==> src/rtl/gold_correlator.sv <==
// Gold-code correlator: counts chip matches over each code period, reports the
// per-period sum, tracks code-phase lock and requests a one-chip slip on bad periods.
module gold_correlator #(
    parameter int CODE_LEN     = 1023,
    parameter int THRESH       = 768,
    parameter int LOCK_PERIODS = 3
) (
    input  logic       clk,
    input  logic       rstn,
    input  logic       chip_en,
    input  logic       epoch,
    input  logic       code_chip,
    input  logic       rx_chip,
    output logic [9:0] sum,
    output logic       sum_valid,
    output logic       locked,
    output logic       slip
);

    localparam int CW = $clog2(CODE_LEN + 1);
    localparam int GW = $clog2(LOCK_PERIODS + 1);
    localparam logic [CW-1:0] LEN_V  = CW'(CODE_LEN);
    localparam logic [CW-1:0] THR_V  = CW'(THRESH);
    localparam logic [GW-1:0] LOCK_V = GW'(LOCK_PERIODS);

    typedef enum logic {
        IDLE,
        ACCUM
    } state_t;

    state_t        state_q, state_d;
    logic [CW-1:0] acc_q, acc_d;
    logic [CW-1:0] cnt_q, cnt_d;
    logic [GW-1:0] good_q, good_d;
    logic [9:0]    sum_d;
    logic          sum_valid_d, locked_d, slip_d;
    logic          match;

    assign match = ~(rx_chip ^ code_chip);

    always_comb begin
        state_d     = state_q;
        acc_d       = acc_q;
        cnt_d       = cnt_q;
        good_d      = good_q;
        sum_d       = sum;
        sum_valid_d = 1'b0;
        slip_d      = 1'b0;
        if (chip_en) begin
            case (state_q)
                IDLE: begin
                    if (epoch) begin
                        acc_d   = CW'(match);
                        cnt_d   = CW'(1);
                        state_d = ACCUM;
                    end
                end
                ACCUM: begin
                    if (epoch) begin
                        // Epoch chip always opens a fresh period; only a full count reports.
                        acc_d = CW'(match);
                        cnt_d = CW'(1);
                        if (cnt_q == LEN_V) begin
                            sum_d       = 10'(acc_q);
                            sum_valid_d = 1'b1;
                            if (acc_q >= THR_V) begin
                                if (good_q != LOCK_V) good_d = good_q + GW'(1);
                            end else begin
                                good_d = '0;
                                slip_d = 1'b1;
                            end
                        end else begin
                            good_d = '0;
                        end
                    end else if (cnt_q == LEN_V) begin
                        // Missing epoch: drop this chip and resynchronise on the next epoch.
                        good_d  = '0;
                        acc_d   = '0;
                        cnt_d   = '0;
                        state_d = IDLE;
                    end else begin
                        acc_d = acc_q + CW'(match);
                        cnt_d = cnt_q + CW'(1);
                    end
                end
                default: state_d = IDLE;
            endcase
        end
        locked_d = (good_d == LOCK_V);
    end

    always_ff @(posedge clk or negedge rstn) begin
        if (!rstn) begin
            state_q   <= IDLE;
            acc_q     <= '0;
            cnt_q     <= '0;
            good_q    <= '0;
            sum       <= '0;
            sum_valid <= 1'b0;
            locked    <= 1'b0;
            slip      <= 1'b0;
        end else begin
            state_q   <= state_d;
            acc_q     <= acc_d;
            cnt_q     <= cnt_d;
            good_q    <= good_d;
            sum       <= sum_d;
            sum_valid <= sum_valid_d;
            locked    <= locked_d;
            slip      <= slip_d;
        end
    end

endmodule
==> config.mk <==
export PLATFORM = asap7
export DESIGN_NAME = gold_correlator
export DESIGN_NICKNAME = d
export VERILOG_FILES = /design/src/rtl/gold_correlator.sv
export SDC_FILE = /design/constraint.sdc
export NUM_CORES = 1
export LEC_CHECK = 0
export BUFFER_PORTS_ARGS = -buffer_cell BUFx4_ASAP7_75t_R
export CORE_AREA = 1.2 1.2 10.9 7.3
export CORNER = WC
export DETAILED_ROUTE_END_ITERATION = 7
export DIE_AREA = 0 0 12.1 8.5
export PLACE_DENSITY = 0.74
export SETUP_SLACK_MARGIN = 40.0
export SYNTH_ARGS = -nofsm -noshare
export SYNTH_HDL_FRONTEND = slang
export SYNTH_SLANG_ARGS = --single-unit
==> constraint.sdc <==
# times in ps, capacitances in fF
create_clock -name clk -period 440 [get_ports clk]
set_input_delay 22 -clock clk [delete_from_list [all_inputs] [get_ports clk]]
set_output_delay 22 -clock clk [all_outputs]
set_load 1 [all_outputs]
==> results of run 1 <==
[sequential cells by signal, summed over array words and instances, names as in the netlist]
signal     cells
slip           1
locked         1
sum           10
acc_q         10
sum_valid      1
good_q         2
cnt_q         10
state_q        1
[layer usage]
layer	wire, microns	part of all wire (%)
M4	71	12
M3	242	42
M2	242	42
M5	17	3.0
M7	0	0
M6	0	0
[layout make-up]
class	instances	area share, %
Timing Repair Buffer	40	9.87
Sequential cell	36	38.0
Clock buffer	8	2.64
Tie cell	36	4.39
Tap cell	44	3.57
Inverter	32	3.90
Multi-Input combinational cell	122	37.6
[per-stage QoR]
step | total power [W] | std cells
6_report | 0.000146 | 318
2_1_floorplan | 0.0000833 | 236
3_3_place_gp | 0.0000916 | 300
4_1_cts | 0.000146 | 312
3_5_place_dp | 0.0000919 | 300
5_1_grt | 0.000151 | 318
[worst max path at each step]
stage,depth (start not counted),end,startpoint
floorplan,6,cnt_q[5],cnt_q[0]
global placement,4,sum[6],cnt_q[9]
detailed placement,4,sum[6],cnt_q[9]
CTS,4,cnt_q[1],cnt_q[9]
global route,4,sum[6],cnt_q[8]
finish,4,sum[6],cnt_q[8]
[tightest hold or removal path, cell delays in order]
cell and delay (ps):
BUFx4 34, OA22x2 30, OAI21x1 11, AO21x1 27
[cell families (layout without fill, tap and decap cells)]
kind of cell              Yosys count  count (layout)  synth area share, %
and+or+nand+nor                    72              72                 23.1
buffers and inverters              42              80                 8.55
AOI/OAI and AO/OA                  47              47                 20.6
xor gates and xnor gates            3               3                 1.62
other                               1              36                0.147
DFF                                36              36                 46.0
[power by group through the flow]
stage | Combinational [W] | Sequential [W] | Clock (W)
floorplan | 0.0000222 | 0.0000611 | 0
global placement | 0.0000323 | 0.0000592 | 0
detailed placement | 0.0000326 | 0.0000593 | 0
CTS | 0.0000333 | 0.0000577 | 0.0000552
global route | 0.0000361 | 0.0000581 | 0.0000573
finish | 0.0000339 | 0.0000576 | 0.0000548
[cell usage in the layout, fill, tap and decap left out, types with 2 or more instances in the layout]
master | netlist | routed
AND2x2 | 4 | 4
OA211x2 | 6 | 6
OAI22x1 | 2 | 2
BUFx2 | 6 | 24
BUFx4 | 0 | 18
OA21x2 | 13 | 13
NOR3x1 | 2 | 2
OR2x4 | 2 | 2
XOR2x2 | 2 | 2
AND3x1 | 11 | 11
TIEHIx1 | 1 | 36
NAND2x1 | 5 | 5
OR5x1 | 5 | 5
OR4x1 | 10 | 10
OR3x1 | 21 | 21
AO21x1 | 9 | 9
NOR2x1 | 8 | 7
OR2x2 | 3 | 3
INVx1 | 32 | 32
BUFx3 | 0 | 2
AO31x2 | 6 | 6
BUFx10 | 0 | 2
OAI21x1 | 6 | 6
DFFASRHQNx1 | 36 | 36
[timing repair]
item | CTS | global route
cloned | 0 | 0
setup buffers | 0 | 6
hold endpoints to repair | 39 | 0
pin swaps | 0 | 1
setup endpoints to repair | 10 | 15
gates resized for setup | 1 | 1
hold buffers | 4 | 0
==> metrics.md, run 1 <==
| Metric | Value |
|---|---|
| Status | `completed` |
| Post-Syn Area per Cell | `0.148 sq um` |
| Synth area leaders | `DFFASRHQNx1, OR3x1, AO31x2` |
| Post-route DRC | `0` |
| Max Clock Skew | `8.12 ps` |
| Hold WS | `13.3 ps` |
| Post-DP HPWL | `418 microns` |
| Top delay family on crit path | `simple AND/OR/NAND/NOR gates` |
| CTS tree | `done` |
| Worst skew pair latency | `78 ps` |
| Multi-input logic area | `13.5 sq um` |
| Max FO, Critical Path | `10` |
| Final Setup Violations | `0` |
| Ys Warns | `1` |
| Flop pwr share | `39.4%` |
| Diode count | `0` |
| Largest net degree at the start of global routing | `37` |
| Max Cap Viol | `0` |
| Hold Path Depth | `4` |
| Minimum clock period after layout | `393 ps` |
| Vias in the first global route | `1,908` |
| Num rows | `22` |
| M2 Use GR | `19.2%` |
| Worst path bufs/invs | `0` |
| Register area | `13.6 sq um` |
| Post-layout util | `62.9%` |
| Ratio of cells with drive above 1 in the final layout | `32.8%` |
| Flop-to-flop setup slack | `47 ps` |
| H-tree levels | `2` |
| Worst R2R End | `sum[6]` |
| Slowest CP cell | `DFFASRHQNx1` |
| Final GP Congestion | `0.562` |
| Layout area overhead | `21.0%` |
| Fin area | `35.9 sq um` |
| Max-slew violation count | `0` |
| Combinational group share of total power | `23.2%` |
| Initial core utilization | `52.0%` |
| Cells after Synth | `201` |
| Setup TNS | `0 ps` |
| Clock power share | `37.5%` |
| RSZ-0062 raised after global routing | `yes` |
| Crit path largest cell delay | `107 ps` |
| R2R Path Start | `cnt_q[8]` |
| CTS sink cnt | `36` |
| Crit Path Class | `reg -> reg` |
| Clock tree buffer depth | `2` |
| Post-synth ARST share | `100%` |
| Reg2reg path depth | `4` |
| Chip width | `12.1 microns` |
| M4 GRT Util | `1.99%` |
| Internal Dissipation | `0.000100 W` |
| DR vias/cell | `7.01` |
| Final Hold Viols | `0` |
| Worst-Margin Slew | `246 ps` |
| Core area | `57.1 sq um` |
| Final wirelength | `573 microns` |
| DRT antenna net count | `0` |
| First-pass GRT wire length | `938 microns` |
| Top cell type's share of synthesized area | `46.0%` |
| Number of DRC markers in iteration 0 | `56` |
| Clk slew on worst S/H paths | `53 ps` |
| Ys flop type | `DFFASRHQNx1` |
| Max Clock Freq | `2540 MHz` |
| Worst-path cell chain | `OR4x1 > OR5x1 > NOR2x2 > OA21x2` |
| Drt wl/cell | `1.80 microns` |
| M3 usage | `11.9%` |
| Worst Hold Endpoint | `acc_q[0]` |
| Switching part of the total power | `31.4%` |
| Die H | `8.50 microns` |
| First-pass DRT Iterations | `2` |
| GRT overflow | `0` |
| Relative slew margins | `23.2%` |
| Seq cells post-synth | `36` |
| Most common cell in the netlist | `DFFASRHQNx1` |
| Synth cell types | `30` |
| I/O Buffers | `18` |
| Leakage | `367 nW` |
| Global Route Usage Sum | `7.22%` |
| Sequential share of the synthesized area | `46.0%` |
| I/O Pins | `19` |
| Post-synth top area cell | `DFFASRHQNx1` |
| Placed cell areas | `34.1 sq um` |
| Hold Crit Class | `in -> reg` |
| Switching power | `0.0000460 W` |
| Vias | `2,229` |
| WP data required | `493 ps` |
| Nets@finish | `279` |
| Hold wc startpoint | `chip_en` |
| CTS buffer count | `5` |
| Final period utilization | `89.4%` |
| VDD IR-drop max | `2.28 mV` |
| Most used routing layer | `M2` |
| Die area | `103 sq um` |
| Critical Path Source Type | `register` |
| Post-Syn Area | `29.7 sq um` |
| Commonest cells post-synth | `DFFASRHQNx1, INVx1, OR3x1` |
| Setup ws final | `46.6 ps` |
| Critical Path End Type | `register` |
| Pre-CTS setup slack | `24.8 ps` |
| Fill count | `298` |
| Power Density | `4080 nW/um^2` |
| Clock Tree Root | `BUFx2` |
| Critical Path AT | `447 ps` |
No activity file was read; power rests on OpenSTA's default activity.
==> inputs of run 2 (changes only) <==
--- a/config.mk
+++ b/config.mk
@@ -6,11 +6,11 @@
 export NUM_CORES = 1
 export LEC_CHECK = 0
 export BUFFER_PORTS_ARGS = -buffer_cell BUFx4_ASAP7_75t_R
-export CORE_AREA = 1.2 1.2 10.9 7.3
+export CORE_AREA = 1.2 1.2 10.4 7
 export CORNER = WC
 export DETAILED_ROUTE_END_ITERATION = 7
-export DIE_AREA = 0 0 12.1 8.5
-export PLACE_DENSITY = 0.74
+export DIE_AREA = 0 0 11.6 8.2
+export PLACE_DENSITY = 0.78
 export SETUP_SLACK_MARGIN = 40.0
 export SYNTH_ARGS = -nofsm -noshare
 export SYNTH_HDL_FRONTEND = slang
==> constraint.sdc (replaced) <==
# times in ps, capacitances in fF
create_clock -name clk -period 480 [get_ports clk]
set_input_delay 24 -clock clk [delete_from_list [all_inputs] [get_ports clk]]
set_output_delay 24 -clock clk [all_outputs]
set_load 1 [all_outputs]
==> run 2 against run 1 <==
Maximum frequency fell by 6.3%. Largest power group unchanged. Final area shrank 3.7%. Critical path type unchanged. Highest routed layer unchanged. Non-clock buffer count fell by 12. Utilization increased by 7.3 points.
==> metrics.md, run 2 (synthesis gave the netlist of run 1 again) <==
| Metric | Value |
|---|---|
| Initial core utilization | `60.2%` |
| Max Clock Skew | `7.83 ps` |
| Largest net degree at the start of global routing | `37` |
| Nets@finish | `267` |
| Vias | `2,110` |
| Critical Path End Type | `register` |
| Placed cell count | `290` |
| Status | `completed` |
| WP data required | `551 ps` |
| CTS buffer count | `5` |
| Final wirelength | `534 microns` |
| Die H | `8.20 microns` |
| Final cell count without fillers | `301` |
| Hold Crit Class | `in -> reg` |
| Final GP Congestion | `0.575` |
| Critical Path Source Type | `register` |
| Crit Path Class | `reg -> reg` |
| Num rows | `20` |
| Relative slew margins | `22.3%` |
| Total Power | `0.000123 W` |
| Layout area overhead | `16.5%` |
| Die area | `95.1 sq um` |
| M3 routed WL | `226 microns` |
| Slowest CP cell | `DFFASRHQNx1` |
| Routed M2 length | `215 microns` |
| Minimum clock period after layout | `420 ps` |
| Worst skew pair latency | `77 ps` |
| DRT antenna net count | `0` |
| DR vias/cell | `7.01` |
| Most frequent cells in the layout | `DFFASRHQNx1, TIEHIx1, INVx1` |
| First-pass GRT wire length | `883 microns` |
| Post-layout util | `70.1%` |
| Drt wl/cell | `1.77 microns` |
| VDD IR-drop max | `1.66 mV` |
| Ratio of cells with drive above 1 in the final layout | `29.5%` |
| Vias in the first global route | `1,849` |
| Worst path bufs/invs | `0` |
| Global Route Usage Sum | `7.19%` |
| Max Cap Viol | `0` |
| Diode count | `0` |
| Max-slew violation count | `0` |
| Final period utilization | `87.5%` |
| Regs by FF count | `acc_q (10), cnt_q (10), sum (10)` |
| I/O Pins | `19` |
| RSZ-0062 raised after global routing | `no` |
| Number of DRC markers in iteration 0 | `76` |
| M4 wire length | `76 microns` |
| Clock tree buffer depth | `2` |
| Critical Path AT | `491 ps` |
| Clock Tree Root | `BUFx2` |
| Power Density | `3550 nW/um^2` |
| Top delay family on crit path | `simple AND/OR/NAND/NOR gates` |
| Clk slew on worst S/H paths | `49 ps` |
| Final Setup Violations | `0` |
| Fill count | `269` |
| I/O Buffers | `18` |
| Post-route DRC | `0` |
| Setup TNS | `0 ps` |
| Worst-path cell chain | `OR4x1 > OR5x1 > AND2x4 > OA211x2` |
| H-tree levels | `2` |
| Core area | `49.3 sq um` |
| CTS sink cnt | `36` |
| Worst-Margin Slew | `249 ps` |
| Chip width | `11.6 microns` |
| Leakage | `342 nW` |
| Final Hold Viols | `0` |
| Crit path largest cell delay | `121 ps` |
| CTS tree | `done` |
| Max FO, Critical Path | `13` |
| First-pass DRT Iterations | `4` |
| Post-DP HPWL | `395 microns` |
| GRT overflow | `0` |
| Max Clock Freq | `2380 MHz` |
[run 2: changes by cell type in the layout (fill, tap and decap cells not counted), sizes merged]
cell / delta
BUF: -13
[run 2: cell type report]
class	instances	area (sq um)	share of cell area, %
Clock buffer	7	0.714	2.07
Inverter	32	1.40	4.05
Multi-Input combinational cell	122	13.5	39.1
Sequential cell	36	13.6	39.5
Tap cell	40	1.17	3.37
Tie cell	36	1.57	4.56
Timing Repair Buffer	28	2.57	7.42
[run 2: per-layer routing]
| metal | track usage, % | share of wire, % | vias to the layer above |
|---|---|---|---|
| M1 | - | - | 780 |
| M2 | 19.4 | 40 | 1143 |
| M3 | 11.9 | 42 | 171 |
| M4 | 2.41 | 14 | 16 |
| M5 | 1.81 | 2.8 | 0 |
| M6 | 0 | 0 | 0 |
| M7 | 0 | 0 | - |
[run 2: worst min-delay path: cells and delay by family]
kind,cells,cell delay (ps)
buffers and inverters,2,58
and+or+nand+nor,1,13
AOI/OAI and AO/OA,1,28
[run 2: path summary, 6_finish.rpt]
path | cells past startpoint | slack [ps] | to | start
max | 4 | 60 | acc_q[3] | cnt_q[6]
min | 4 | 19 | state_q | chip_en
max reg2reg | 4 | 60 | acc_q[3] | cnt_q[6]
min reg2reg | 1 | 91 | cnt_q[9] | cnt_q[9]
max in group asynchronous | 3 | 374 | sum[3] | rstn
min in group asynchronous | 3 | 38 | good_q[1] | rstn
[run 2: where the power goes]
part	internal (W)	total (W)	leakage [nW]	switching, W
sequential	0.0000500	0.0000537	71.6	0.00000366
combinational	0.0000130	0.0000283	259	0.0000151
clock	0.0000193	0.0000407	11.3	0.0000215
[run 2: stage by stage]
step / setup slack (ps) / instance area, sq um / hold WS [ps]
after detailed placement: 53.5 / 33.5 / 57.9
final: 60.0 / 34.6 / 19.2
after global placement: 56.2 / 33.5 / 58.1
after CTS: 45.9 / 34.5 / 16.3
after floorplan: 47.2 / 31.2 / -4.25
after global routing: 51.9 / 34.6 / 16.7
[run 2: what timing repair did]
| item | 4_1_cts | 5_1_grt |
|---|---|---|
| hold endpoints to repair | 38 | 0 |
| gates resized for setup | 0 | 1 |
| endpoints found under the setup margin | 0 | 10 |
| hold buffers | 4 | 0 |
| setup buffers | 0 | 0 |
==> inputs of run 3 (changes only) <==
--- a/config.mk
+++ b/config.mk
@@ -6,10 +6,10 @@
 export NUM_CORES = 1
 export LEC_CHECK = 0
 export BUFFER_PORTS_ARGS = -buffer_cell BUFx4_ASAP7_75t_R
-export CORE_AREA = 1.2 1.2 10.4 7
+export CORE_AREA = 1.2 1.2 6.3 11.5
 export CORNER = WC
 export DETAILED_ROUTE_END_ITERATION = 7
-export DIE_AREA = 0 0 11.6 8.2
+export DIE_AREA = 0 0 7.5 12.7
 export PLACE_DENSITY = 0.78
 export SETUP_SLACK_MARGIN = 40.0
 export SYNTH_ARGS = -nofsm -noshare
==> run 3 against run 2 <==
Via count down 3.9%. Maximum frequency up 0.12%. Critical path depth unchanged. Clock skew down 0.61 ps. Final area up 3.0%. Utilization up 0.82 points. Critical path type unchanged.
==> metrics.md, run 3 (synthesis gave the netlist of run 1 again) <==
| Metric | Value |
|---|---|
| Post-layout util | `71.0%` |
| Hold wc startpoint | `epoch` |
| Status | `completed` |
| Pre-CTS setup slack | `57.2 ps` |
| Internal Dissipation | `0.0000798 W` |
| Worst Hold Endpoint | `acc_q[8]` |
| Max Cap Viol | `0` |
| Worst R2R End | `cnt_q[1]` |
| Final period utilization | `87.4%` |
| Max FO, Critical Path | `13` |
| Most used routing layer | `M3` |
| Flop pwr share | `44.9%` |
| Hold Path Depth | `4` |
| R2R Path Start | `cnt_q[6]` |
| Drt wl/cell | `1.54 microns` |
| Register area | `13.6 sq um` |
| Vias | `2,028` |
| Fill count | `282` |
| Vias in the first global route | `2,029` |
| Regs by FF count | `acc_q (10), cnt_q (10), sum (10)` |
| VDD IR-drop max | `1.88 mV` |
| Critical Path AT | `489 ps` |
| Clock tree buffer depth | `2` |
| Worst setup startpoint | `cnt_q[6]` |
| Core area | `50.2 sq um` |
| Power Density | `3350 nW/um^2` |
| Relative slew margins | `26.6%` |
| M2 Use GR | `12.1%` |
| Global Route Usage Sum | `7.15%` |
| Number of DRC markers in iteration 0 | `43` |
| Minimum clock period after layout | `419 ps` |
| Clock power share | `31.3%` |
| Nets@finish | `268` |
| Switching power | `0.0000392 W` |
| Placed cell areas | `34.6 sq um` |
| M4 GRT Util | `1.95%` |
| Largest net degree at the start of global routing | `37` |
| Max-slew violation count | `0` |
| Num rows | `37` |
| Final Setup Violations | `0` |
| Final wirelength | `520 microns` |
| Flop-to-flop setup slack | `61 ps` |
| Ratio of cells with drive above 1 in the final layout | `30.0%` |
| Final Hold Viols | `0` |
| Initial core utilization | `59.1%` |
| CTS sink cnt | `36` |
| Post-DP HPWL | `412 microns` |
| First-pass GRT wire length | `894 microns` |
| Worst skew pair latency | `77 ps` |
| Chip width | `7.50 microns` |
| Worst-Margin Slew | `235 ps` |
| Critical Path Source Type | `register` |
| Reg2reg path depth | `4` |
| Final GP Congestion | `0.502` |
| WP data required | `550 ps` |
| GRT overflow | `0` |
| DR vias/cell | `6.02` |
| DRT antenna net count | `0` |
| Clock Tree Root | `BUFx2` |
| Crit Path Class | `reg -> reg` |
| Setup ws final | `60.5 ps` |
| I/O Buffers | `18` |
| Diode count | `0` |
| Die area | `95.3 sq um` |
| CTS buffer count | `5` |
| Critical Path End Type | `register` |
| Combinational group share of total power | `23.8%` |
| Max Clock Skew | `7.21 ps` |
| Max Clock Freq | `2380 MHz` |
| H-tree levels | `2` |
| RSZ-0062 raised after global routing | `no` |
| M3 usage | `17.7%` |
| Most frequent cells in the layout | `DFFASRHQNx1, TIEHIx1, INVx1` |
| CTS tree | `done` |
| Total Power | `0.000119 W` |
| First-pass DRT Iterations | `2` |
| Clk slew on worst S/H paths | `47 ps` |
| Hold Crit Class | `in -> reg` |
| Setup TNS | `0 ps` |
| I/O Pins | `19` |
| Layout area overhead | `20.0%` |
| Switching part of the total power | `32.8%` |
| Post-route DRC | `0` |
| Fin area | `35.6 sq um` |
| Die H | `12.7 microns` |
| Multi-input logic area | `13.5 sq um` |
| Postcts setup bufs | `0` |
| Leakage | `343 nW` |
-- run 3: final cells by class --
cell class / count / share of cell area [%]
Timing Repair Buffer: 29 / 7.41
Inverter: 32 / 3.93
Tie cell: 36 / 4.42
Tap cell: 74 / 6.06
Multi-Input combinational cell: 122 / 37.9
Clock buffer: 8 / 1.92
Sequential cell: 36 / 38.3
-- run 3: worst max-delay path by stage --
stage / end / slack [ps] / depth (start not counted)
2_1_floorplan: cnt_q[5] / 47 / 6
3_3_place_gp: sum[9] / 62 / 4
3_5_place_dp: sum[3] / 57 / 4
4_1_cts: sum[3] / 47 / 4
5_1_grt: acc_q[3] / 52 / 4
6_report: cnt_q[1] / 61 / 4
-- run 3: per-layer routing --
layer | routed length [microns] | vias up
M1 | - | 783
M2 | 155 | 1157
M3 | 319 | 72
M4 | 30 | 16
M5 | 15 | 0
M6 | 0 | 0
M7 | 0 | -
-- run 3: stage by stage --
| step | hold slack (ps) | std cells |
|---|---|---|
| after floorplan | -4.25 | 236 |
| after global placement | 57.3 | 325 |
| after detailed placement | 57.5 | 325 |
| after CTS | 12.1 | 337 |
| after global routing | 9.51 | 337 |
| final | 16.6 | 337 |
-- run 3: critical path, stage by stage, from the launching register on --
cell and delay, ps:
DFFASRHQNx1 121, OR4x1 79, OR5x1 96, AND2x4 53, OA211x2 63
-- run 3: power groups by stage --
stage,logic (W),clock network (W),registers [W]
finish,0.0000284,0.0000374,0.0000535
global route,0.0000300,0.0000402,0.0000538
floorplan,0.0000201,0,0.0000560
CTS,0.0000283,0.0000381,0.0000536
global placement,0.0000276,0,0.0000550
detailed placement,0.0000277,0,0.0000550
-- run 3: timing repair --
action,CTS,global route
hold buffers,4,0
endpoints found under the hold margin,38,0
resized for setup,0,1
endpoints found under the setup margin,0,10
